## src/rtl/alu_arbiter.sv

```systemverilog
`default_nettype none
// ============================================================================
// Module      : alu_arbiter
// Description : Round-robin sharing of one combinational ALU between two
//               valid/ready requesters, with multicycle hold and tagged response.
// Revision    : 1.0 - initial release
// ============================================================================
module alu_arbiter #(
    parameter int WIDTH   = 32,
    parameter int MUL_CYC = 2,
    parameter int DIV_CYC = 8
) (
    input  logic             clk,
    input  logic             rst,
    input  logic             req0_valid,
    output logic             req0_ready,
    input  logic [WIDTH-1:0] req0_op1,
    input  logic [WIDTH-1:0] req0_op2,
    input  logic [3:0]       req0_sel,
    input  logic             req1_valid,
    output logic             req1_ready,
    input  logic [WIDTH-1:0] req1_op1,
    input  logic [WIDTH-1:0] req1_op2,
    input  logic [3:0]       req1_sel,
    output logic [WIDTH-1:0] alu_op1,
    output logic [WIDTH-1:0] alu_op2,
    output logic [3:0]       alu_sel,
    input  logic [WIDTH-1:0] alu_res,
    input  logic             alu_z,
    output logic             rsp_valid,
    input  logic             rsp_ready,
    output logic             rsp_id,
    output logic [WIDTH-1:0] rsp_res,
    output logic             rsp_z,
    output logic             rsp_dz
);

    localparam logic [3:0] c_SEL_MUL  = 4'd2;
    localparam logic [3:0] c_SEL_DIV  = 4'd3;
    localparam logic [3:0] c_SEL_NOP  = 4'd7;
    localparam logic [7:0] c_MUL_LOAD = 8'(MUL_CYC - 1);
    localparam logic [7:0] c_DIV_LOAD = 8'(DIV_CYC - 1);

    typedef enum logic [1:0] {
        S_IDLE = 2'd0,
        S_EXEC = 2'd1,
        S_RESP = 2'd2
    } state_t;

    state_t           r_state;
    state_t           w_next;
    logic             r_last;
    logic             r_id;
    logic [7:0]       r_count;
    logic             r_dz;
    logic             r_nop;
    logic [WIDTH-1:0] r_alu_op1;
    logic [WIDTH-1:0] r_alu_op2;
    logic [3:0]       r_alu_sel;
    logic             r_rsp_valid;
    logic             r_rsp_id;
    logic [WIDTH-1:0] r_rsp_res;
    logic             r_rsp_z;
    logic             r_rsp_dz;

    logic             w_grant0;
    logic             w_grant1;
    logic             w_accept;
    logic             w_done;
    logic [WIDTH-1:0] w_op1_in;
    logic [WIDTH-1:0] w_op2_in;
    logic [3:0]       w_sel_in;
    logic             w_nop_in;
    logic [7:0]       w_cnt_load;

    // r_last==1 means requester 1 was served last, so requester 0 wins a tie
    assign w_grant0   = req0_valid & (~req1_valid | r_last);
    assign w_grant1   = req1_valid & ~w_grant0;
    assign req0_ready = (r_state == S_IDLE) & w_grant0;
    assign req1_ready = (r_state == S_IDLE) & w_grant1;
    assign w_accept   = req0_ready | req1_ready;

    assign w_op1_in   = w_grant1 ? req1_op1 : req0_op1;
    assign w_op2_in   = w_grant1 ? req1_op2 : req0_op2;
    assign w_sel_in   = w_grant1 ? req1_sel : req0_sel;
    assign w_nop_in   = (w_sel_in == c_SEL_NOP) | w_sel_in[3];
    assign w_cnt_load = w_nop_in                 ? 8'd0 :
                        (w_sel_in == c_SEL_MUL)  ? c_MUL_LOAD :
                        (w_sel_in == c_SEL_DIV)  ? c_DIV_LOAD : 8'd0;

    always_ff @(posedge clk) begin
        if (rst) r_state <= S_IDLE;
        else     r_state <= w_next;
    end

    always_comb begin
        w_next = r_state;
        w_done = 1'b0;
        case (r_state)
            S_IDLE: if (w_accept) w_next = S_EXEC;
            S_EXEC: if (r_count == 8'd0) begin
                w_done = 1'b1;
                w_next = S_RESP;
            end
            S_RESP: if (r_rsp_valid & rsp_ready) w_next = S_IDLE;
            default: w_next = S_IDLE;
        endcase
    end

    always_ff @(posedge clk) begin
        if (rst) begin
            r_last      <= 1'b1;
            r_id        <= 1'b0;
            r_count     <= 8'd0;
            r_dz        <= 1'b0;
            r_nop       <= 1'b0;
            r_alu_op1   <= '0;
            r_alu_op2   <= '0;
            r_alu_sel   <= c_SEL_NOP;
            r_rsp_valid <= 1'b0;
            r_rsp_id    <= 1'b0;
            r_rsp_res   <= '0;
            r_rsp_z     <= 1'b0;
            r_rsp_dz    <= 1'b0;
        end else if (w_accept) begin
            r_alu_op1 <= w_op1_in;
            r_alu_op2 <= w_op2_in;
            r_alu_sel <= w_sel_in;
            r_id      <= w_grant1;
            r_last    <= w_grant1;
            r_count   <= w_cnt_load;
            r_nop     <= w_nop_in;
            r_dz      <= (w_sel_in == c_SEL_DIV) & (w_op2_in == '0);
        end else if (r_state == S_EXEC) begin
            if (!w_done) begin
                r_count <= r_count - 8'd1;
            end else begin
                r_rsp_valid <= 1'b1;
                r_rsp_id    <= r_id;
                r_alu_sel   <= c_SEL_NOP;
                // Intercepted ops never look at the ALU outputs
                if (r_nop) begin
                    r_rsp_res <= '0;
                    r_rsp_z   <= 1'b0;
                    r_rsp_dz  <= 1'b0;
                end else if (r_dz) begin
                    r_rsp_res <= '1;
                    r_rsp_z   <= 1'b0;
                    r_rsp_dz  <= 1'b1;
                end else begin
                    r_rsp_res <= alu_res;
                    r_rsp_z   <= alu_z;
                    r_rsp_dz  <= 1'b0;
                end
            end
        end else if ((r_state == S_RESP) && rsp_ready) begin
            r_rsp_valid <= 1'b0;
        end
    end

    assign alu_op1   = r_alu_op1;
    assign alu_op2   = r_alu_op2;
    assign alu_sel   = r_alu_sel;
    assign rsp_valid = r_rsp_valid;
    assign rsp_id    = r_rsp_id;
    assign rsp_res   = r_rsp_res;
    assign rsp_z     = r_rsp_z;
    assign rsp_dz    = r_rsp_dz;

endmodule
`default_nettype wire

```

## config.mk

```make
export PLATFORM = asap7
export DESIGN_NAME = alu_arbiter
export DESIGN_NICKNAME = d
export VERILOG_FILES = /design/src/rtl/alu_arbiter.sv
export SDC_FILE = /design/constraint.sdc
export NUM_CORES = 1
export LEC_CHECK = 0
export ABC_CLOCK_PERIOD_IN_PS = 740
export BUFFER_PORTS_ARGS = -buffer_cell BUFx2_ASAP7_75t_R
export CAP_MARGIN = 10
export CORE_ASPECT_RATIO = 0.75
export CORE_MARGIN = 1
export CORE_UTILIZATION = 45
export CORNER = TC
export CTS_CLUSTER_DIAMETER = 30
export DETAILED_ROUTE_END_ITERATION = 10
export GPL_ROUTABILITY_DRIVEN = 0
export GPL_TIMING_DRIVEN = 0
export PLACE_DENSITY_LB_ADDON = 0.1
export SYNTH_ARGS = -nofsm -noshare
export SYNTH_HDL_FRONTEND = slang
export SYNTH_SLANG_ARGS = --single-unit
```

## constraint.sdc

```tcl
# times in ps, capacitances in fF
create_clock -name clk -period 740 [get_ports clk]
set_input_delay 37 -clock clk [delete_from_list [all_inputs] [get_ports clk]]
set_output_delay 37 -clock clk [all_outputs]
set_load 2 [all_outputs]
```

==> run metrics, run 1 <==
global-route wire length before repair roughly 3700 um; RR Endpoint rsp_res[13]; Vias between 8000 and 9000; total wire length between 2000 and 2500 um; unrepaired setup endpoints after global routing false; placed insts around 1100; maximum clock path buffer count 2; fin. max-slew vios 0; die height approximately 14 um; Layout Cells excl Fill approximately 1200; peak supply drop around 0.0047 V; hold crit path type in -> reg; CP Max Fanout 10; routed len/inst 2.11 um; Synth Warn # 1; Max Cap Viol 0; # rows 45; cell with the most instances after synthesis AND2x2; Seq pwr share 0.310; number of global-route vias before repair about 7300; HP Start alu_res[29]; Clock power frac 0.231; worst hold stages 3; sw power 358 uW; Pre-antenna DRT Iters 4; mean area per synthesized cell roughly 0.12 um2; core area around 200 um2; Multi-input gate area between 40 and 50 um2; Remaining DRCs 0; Combinational Power Share 0.459; worst-margin pin slew between 70 and 80 ps; Area Overhead vs Synth 32.4%; PnR worst setup slack between 300 and 400 ps; largest net degree at the start of global routing 17; Hold Vio Cnt, Final 0; nets@finish between 1000 and 1500; setup slack at placement roughly 440 ps; Post-synth top cells 132 x AND2x2, 118 x DFFHQNx1, 117 x INVx1, 105 x OA211x2, 74 x OR3x1; hold endpoint rsp_res[29]; Slew HR 0.774; LEAKAGE roughly 0.11 uW; Antenna Nets Post-Route 0; startpoint type of the worst setup path flop; switching share of total power 0.320; critical path capture point type primary output; reg2reg setup slack roughly 440 ps; Final Setup Violations 0; DP Wirelength just under 2000 um; main flop type after synthesis DFFHQNx1; cells after synthesis 771; post-CTS setup buffer count 0; CTS tree done; clock sinks between 100 and 150; Max Fclk 2900 MHz; GRT Total Usage 0.111; Yosys reg bits 118; Reg clk slew, reported paths 16 ps; Worst path max stage delay 53 ps; Most Frequent Cell on Critical Path BUFx2; worst reg-to-reg path cell count 7; FILL cells approximately 1200; Clk Latency, worst-skew pair 83 ps; top cell type's share of synthesized area 0.378; I/O Pins 280; H-tree Lvls 4; Slowest-stage cell, CP DFFHQNx1; total congestion overflow 0; Critical Path RT between 700 and 800 ps; Vias/cell 6.84; # diodes 0; Async S/R FF share, synth 0; Worst Skew 5.00 ps; Inserted Clock Buffers 17; status finished clean; die area 264 um2; Die X 18.4 um; Synth cell types 28; critical path type reg -> out; crit-path cells BUFx4f -> OA21x2 -> BUFx3 -> BUFx2 -> AND2x2 -> BUFx2; post-layout min period approximately 340 ps; 1st-iter DRT viols approximately 210; IO Port Bufs around 280; internal power between 700 and 800 uW; post-synthesis net count 945; register area share after synthesis 0.378; Reg area between 30 and 40 um2; starting density of the core 0.458; Yosys top cell by area DFFHQNx1; share of cells above drive strength 1 0.611; crit share post-route 0.465; PwrDens slightly above 9000 nW/um2; Synth area leaders DFFHQNx1 38%, OA211x2 13%, AND2x2 13%; crit path DAT around 310 ps; worst r2r src r_count[0]; final setup TNS 0 ps; synthesized area 91.0 um2; CTS root buffer BUFx4
per-layer routing:
metal | up-vias | routed length (um) | track usage
M1 | 3197 | - | -
M2 | 4017 | 975 | 0.262
M3 | 621 | 998 | 0.187
M4 | 179 | 335 | 0.0569
M5 | 4 | 162 | 0.0471
M6 | 4 | 0 | 0
M7 | - | 0 | 0
how the worst max path moves through the flow:
| stage | slack [ps] | startpoint | cells past startpoint | end |
|---|---|---|---|---|
| 6_report | 396 | r_last | 6 | req1_ready |
| 5_1_grt | 383 | r_last | 6 | req1_ready |
| 4_1_cts | 394 | r_last | 6 | req1_ready |
| 3_5_place_dp | 443 | r_count[0] | 7 | rsp_res[29] |
| 3_3_place_gp | 442 | r_count[0] | 7 | rsp_res[29] |
| 2_1_floorplan | 458 | r_count[0] | 7 | rsp_res[23] |
area by class of cell:
type	instances	share of cell area
clock buffer	27	0.0501
multi-input combinational	471	0.384
inverter	118	0.0430
sequential	118	0.286
timing repair buffer	280	0.169
tap	90	0.0218
buffer	64	0.0430
clock inverter	5	0.00351
cell families (layout without fill, tap and decap cells):
logic type      after synthesis  in the layout  share of synthesized area
simple gates                260            260                      0.256
buf+inv                     182            494                      0.114
flops                       118            118                      0.378
compound gates              209            209                      0.249
xor+xnor                      2              2                    0.00353
power groups by stage:
stage	Clock (uW)	Combinational, uW	Sequential [uW]
CTS	260	517	347
global route	266	539	350
finish	258	513	347
floorplan	0	381	351
detailed placement	0	514	353
global placement	0	514	353
sequential cells by signal (all words and copies together), names as in the netlist:
name	cells
rsp_z	1
rsp_id	1
r_id	1
r_count	8
rsp_valid	1
r_nop	1
r_dz	1
rsp_dz	1
rsp_res	32
r_state	2
alu_sel	4
r_last	1
alu_op1	32
alu_op2	32
stage by stage:
stage               utilization  hold slack, ps  instance area [um2]  power (uW)
floorplan                     -            60.3                 91.0         732
global placement          0.573            69.8                  114         867
detailed placement        0.573            70.9                  114         867
CTS                       0.606            2.91                  120        1120
global route              0.606           0.676                  120        1150
finish                    0.606            4.83                  120        1120
timing repair:
action | in CTS | in global routing
setup endpoints to repair | 0 | 0
gates resized for setup | 0 | 0
endpoints found under the hold margin | 2 | 0
hold buffers | 2 | 0
layout by cell type, fill, tap and decap left out, types with 3 or more instances in the layout:
master	n
OR3x1	74
BUFx6f	4
OA211x2	105
OA21x2	39
AND2x2	132
INVx1	117
AND3x1	9
BUFx2	334
OR2x2	3
BUFx24	4
OAI21x1	4
NAND2x1	12
OR5x1	8
BUFx3	3
DFFHQNx1	118
BUFx4f	6
AND4x1	3
INVx3	3
AO21x1	51
NOR2x1	6
AOI21x1	5
OR4x1	10
BUFx10	19
worst max-delay path, delay by kind of cell (launching register included):
kind,cells,cell delay [ps]
AOI/OAI and AO/OA,1,25
buffers and inverters,4,113
and+or+nand+nor,1,31
DFF,1,53
Note: power is estimated with default switching activity, not from simulation.
==> run 2, diff against run 1 <==
- ABC_AREA: not set -> 1
- ABC_CLOCK_PERIOD_IN_PS: 740 -> 335
- clock period: 740 -> 335 ps (I/O delays scaled with it)
==> run metrics, run 2 <==
status finished clean; mean area per synthesized cell 0.114 um2 (-3.5%); commonest non-fill, non-tap cell in the layout BUFx2; # rows 45 (unchanged); synthesized area 93.5 um2 (+2.7%); FILL cells 1099 (-7.4%); GRT Total Usage 0.118 (+0.00706); worst-margin pin slew 114 ps (+41.2 ps); Reg clk slew, reported paths 15 ps (about the same); Final Setup Violations 0 (unchanged); post-layout min period 302 ps; Worst path max stage delay 58 ps (+5 ps); worst setup path start r_last; hold crit path type in -> reg; Max Cap Viol 0 (unchanged); Slowest-stage cell, CP DFFHQNx1; I/O Pins 280 (unchanged); # diodes 0 (unchanged); reg2reg setup slack 33 ps (-411 ps); register area share after synthesis 0.368 (-0.0100); cell with the most instances after synthesis INVx1; Yosys reg bits 118 (unchanged); Worst Skew 5.21 ps (+0.209 ps); critical path type reg -> reg; critical path capture point type flop; Post-synth top cells 163 x INVx1, 119 x NAND2x1, 118 x DFFHQNx1, 110 x OA21x2, 67 x AO21x1; Layout Cells excl Fill 1495 (+27%); Synth cell types 22 (-21%); maximum clock path buffer count 2 (unchanged); largest net degree at the start of global routing 20 (+3); 1st-iter DRT viols 121 (-43%); cells after synthesis 821 (+6.5%); die height 14.5 um (+1.2%); fin. max-slew vios 0 (unchanged); H-tree Lvls 4 (unchanged); commonest cells after routing, fill and taps aside 591 x BUFx2, 163 x INVx1, 119 x NAND2x1; Synth area leaders DFFHQNx1 37%, OA21x2 12%, NAND2x1 11%; crit path DAT 370 ps (+63 ps); placed insts 1189 (+4.4%); routed len/inst 1.81 um (-14%); total wire length 2700 um (+9.3%); Vias/cell 6.04 (-12%); post-synthesis net count 995 (+5.3%); top cell type's share of synthesized area 0.368 (-0.0100); crit share post-route 0.901; Area Overhead vs Synth 52.5%; final setup TNS 0 ps (unchanged); DP Wirelength 1890 um (-3.0%); CTS root buffer BUFx4; Clk Latency, worst-skew pair 83 ps (about the same); PwrDens 16600 nW/um2 (+79%); startpoint type of the worst setup path flop; Vias 9033 (+13%); worst r2r src r_last; Remaining DRCs 0 (unchanged); share of cells above drive strength 1 0.600 (-0.0113); CP Max Fanout 10 (unchanged); crit-path cells INVx1 -> OA21x2 -> OAI21x1 -> INVx1 -> BUFx3 -> BUFx3 -> AOI21x1 -> BUFx2; die area 270 um2 (+2.4%); Inserted Clock Buffers 17 (unchanged); IO Port Bufs 278 (unchanged); routed wl M3 1170 um (+17%); LEAKAGE 0.128 uW (+13%); clock sinks 118 (unchanged); Async S/R FF share, synth 0 (unchanged); CTS tree done; HP Start alu_res[11]; unrepaired setup endpoints after global routing false; DRT M2 WL 1020 um (+4.7%); Pre-antenna DRT Iters 3 (-1); Max Fclk 3310 MHz; Yosys top cell by area DFFHQNx1; number of global-route vias before repair 8661 (+18%); peak supply drop 0.00758 V (+62%); total congestion overflow 0 (unchanged); main flop type after synthesis DFFHQNx1; Slew HR 0.645 (-0.129); Hold Slack 4.12 ps (-0.716 ps); starting density of the core 0.464 (+0.00634); Hold Vio Cnt, Final 0 (unchanged); Antenna Nets Post-Route 0 (unchanged); core area 201 um2 (+1.3%); M4 wire len 327 um (-2.4%); Synth Warn # 1 (unchanged); Critical Path RT 403 ps (-300 ps); nets@finish 1566 (+26%); Die X 18.6 um (+1.2%); global-route wire length before repair 4110 um (+9.9%)
run 2: changes by cell type after synthesis, moves of 10 or more:
cell,previous run,this run
AO21x1,51,67
OR4x1,10,0
NOR2x1,6,20
INVx1,117,163
NAND2x1,12,119
OR3x1,74,1
AND2x2,132,53
AOI21x1,5,48
BUFx2,53,42
OA211x2,105,36
OA21x2,39,110
run 2: worst max-delay path: cells and delay by family (launching register included):
| family | cells | cell delay, ps |
|---|---|---|
| flops | 1 | 58 |
| buf+inv | 5 | 143 |
| compound gates | 3 | 80 |
run 2: cell families (layout without fill, tap and decap cells):
kind of cell	after synthesis	count (layout)	share of synthesized area
flops	118	118	0.368
compound gates	276	276	0.308
buf+inv	217	801	0.122
xor+xnor	3	3	0.00515
simple gates	207	207	0.198
run 2: path summary, 6_finish.rpt:
path | cells after the start | end
setup / recovery | 8 | alu_op2[30]
hold / removal | 4 | rsp_res[11]
setup reg to reg | 8 | alu_op2[30]
hold reg to reg | 2 | rsp_dz
run 2: stage by stage:
stage                     setup WS, ps  cell area (um2)  power [uW]   util
final                             33.1              143        2370  0.708
after global routing              17.5              143        2450  0.708
after CTS                         10.7              140        2350  0.697
after detailed placement          30.8              116        1720  0.578
after global placement            31.9              116        1720  0.578
after floorplan                   65.0             93.5        1470      -
run 2: per-layer routing:
metal	track usage	up-vias	part of all wire
M1	-	3726	-
M2	0.267	4534	0.38
M3	0.216	602	0.43
M4	0.0500	167	0.12
M5	0.0492	2	0.065
M6	0	2	0
M7	0.00127	-	0.0011
run 2: cell type report:
cell class                 instances  area [um2]  area share
clock buffer                      26        5.69      0.0399
sequential                       118        34.4       0.241
timing repair buffer             553        40.4       0.283
inverter                         163        7.13      0.0500
clock inverter                     6       0.496     0.00348
buffer                            53        4.17      0.0292
multi-input combinational        486        47.7       0.335
tap                               90        2.62      0.0184
run 2: what timing repair did:
action,4_1_cts,5_1_grt
hold buffers,245,27
resized for setup,0,1
pin swaps,0,1
hold endpoints to repair,106,22
setup buffers,0,3
gates cloned,0,0
endpoints found under the setup margin,1,6
run 2: power by group:
part	switching [uW]	internal, uW	leakage [uW]
clock	187	363	0.00917
sequential	70.8	664	0.0265
combinational	547	538	0.0921
total	804	1570	0.128
==> run 3, diff against run 2 <==
- BUFFER_PORTS_ARGS: -buffer_cell BUFx2_ASAP7_75t_R -> not set
- DONT_BUFFER_PORTS: not set -> 1
==> run metrics, run 3 (synthesis results as in run 2) <==
status finished clean; PwrDens 17500 nW/um2 (+5.6%); total wire length 2650 um (-1.8%); Antenna Nets Post-Route 0 (unchanged); commonest non-fill, non-tap cell in the layout BUFx2; fin. max-slew vios 0 (unchanged); starting density of the core 0.464 (unchanged); peak supply drop 0.00894 V (+18%); routed len/inst 2.01 um (+11%); reg2reg setup slack 12 ps (-21 ps); Vias 8610 (-4.7%); post-route cell area 129 um2 (-9.4%); # rows 45 (unchanged); critical path capture point type flop; Slew HR 0.645 (about the same); post-CTS sizing 0 (unchanged); cell family with most CP delay simple AND/OR/NAND/NOR gates; commonest cells after routing, fill and taps aside 415 x BUFx2, 163 x INVx1, 119 x NAND2x1; dpl cell area 96.1 um2 (-17%); Vias/cell 6.54 (+8.2%); GRT Total Usage 0.107 (-0.0118); die area 270 um2 (unchanged); Die X 18.6 um (unchanged); Inserted Clock Buffers 17 (unchanged); nets@finish 1389 (-11%); CTS tree done; worst path buffer plus inverter count 2 (-3); CP Max Fanout 10 (unchanged); worst-margin pin slew 114 ps (+0.127 ps); post-layout min period 323 ps (+20.7 ps); startpoint type of the worst setup path flop; die height 14.5 um (unchanged); DP Wirelength 1820 um (-3.6%); M4 wire len 315 um (-3.7%); clock sinks 118 (unchanged); Pre-antenna DRT Iters 4 (+1); hold crit path type in -> reg; I/O Pins 280 (unchanged); maximum clock path buffer count 2 (unchanged); number of global-route vias before repair 7496 (-13%); # diodes 0 (unchanged); final setup TNS 0 ps (unchanged); Worst Skew 5.31 ps (+0.102 ps); Area Overhead vs Synth 38.1%; IO Port Bufs 0 (-100%); LEAKAGE 0.114 uW (-11%); post-layout util 0.641 (-0.0668); total congestion overflow 0 (unchanged); H-tree Lvls 4 (unchanged); placed insts 911 (-23%); critical path type reg -> reg; Reg clk slew, reported paths 14 ps (about the same); share of cells above drive strength 1 0.542 (-0.0580); DRT M2 WL 961 um (-5.9%); global-route wire length before repair 3660 um (-11%); Worst path max stage delay 67 ps (+9 ps); routed wl M3 1210 um (+3.0%); FILL cells 1032 (-6.1%); Max Cap Viol 0 (unchanged); Max Fclk 3100 MHz (-6.4%); Remaining DRCs 0 (unchanged); crit-path cells NAND2x1 -> NOR2x1 -> NAND3x1 -> NOR2x1 -> NAND2x2 -> BUFx3 -> NAND2x1 -> OA211x2 -> BUFx2; crit path DAT 400 ps (+29 ps); Clk Latency, worst-skew pair 83 ps (about the same); crit share post-route 0.963 (+0.0619); core area 201 um2 (unchanged); Layout Cells excl Fill 1317 (-12%); Slowest-stage cell, CP DFFHQNx1; Critical Path RT 412 ps (+9 ps); largest net degree at the start of global routing 17 (-15%); Final Setup Violations 0 (unchanged); 1st-iter DRT viols 136 (+12%); unrepaired setup endpoints after global routing false; CTS root buffer BUFx4; Hold Vio Cnt, Final 0 (unchanged)
## run 3: changes by cell type in the layout (fill, tap and decap cells not counted), sizes merged
cell  before  now
BUF      632  457
INV      169  166
## run 3: path summary, 6_finish.rpt
path	startpoint	end	depth (start not counted)
max	r_count[0]	rsp_res[13]	9
min	req1_sel[3]	r_count[1]	5
max reg2reg	r_count[0]	rsp_res[13]	9
min reg2reg	rsp_dz	rsp_dz	2
## run 3: routing by layer
layer	up-vias	global-route usage	part of all wire
M2	4443	0.228	0.36
M7	-	0	0
M1	3371	-	-
M5	0	0.0465	0.063
M4	174	0.0557	0.12
M6	0	0	0
M3	622	0.195	0.45
## run 3: layout make-up
type	instances	area [um2]	area share
repair buffers	376	27.5	0.213
clock buffers	28	5.38	0.0417
well taps	90	2.62	0.0203
multi-input cells	486	47.7	0.369
flip-flops and latches	118	34.4	0.267
inverters	163	7.13	0.0552
clock inverters	3	0.248	0.00192
plain buffers	53	4.16	0.0322
## run 3: repair_timing
item / 4_1_cts / 5_1_grt
hold buffers: 191 / 181
setup endpoints to repair: 0 / 31
endpoints found under the hold margin: 109 / 84
setup buffers: 0 / 4
## run 3: worst min-delay path: cells and delay by family
family | cells | cell delay, ps
buffers and inverters | 1 | 15
AOI/OAI and AO/OA | 3 | 43
and+or+nand+nor | 1 | 22
## run 3: stage by stage
step | worst slack [ps] | hold WS, ps | total power (uW)
2_1_floorplan | 65.0 | 26.7 | 1470
3_3_place_gp | 32.3 | 28.3 | 1560
3_5_place_dp | 28.8 | 29.0 | 1570
4_1_cts | 2.89 | -39.1 | 2170
5_1_grt | 2.64 | -0.182 | 2330
6_report | 12.3 | 2.63 | 2260
## run 3: power breakdown
group          total (uW)  internal [uW]  switching [uW]
Sequential            737            664            73.0
Combinational        1020            487             535
Clock                 506            329             176
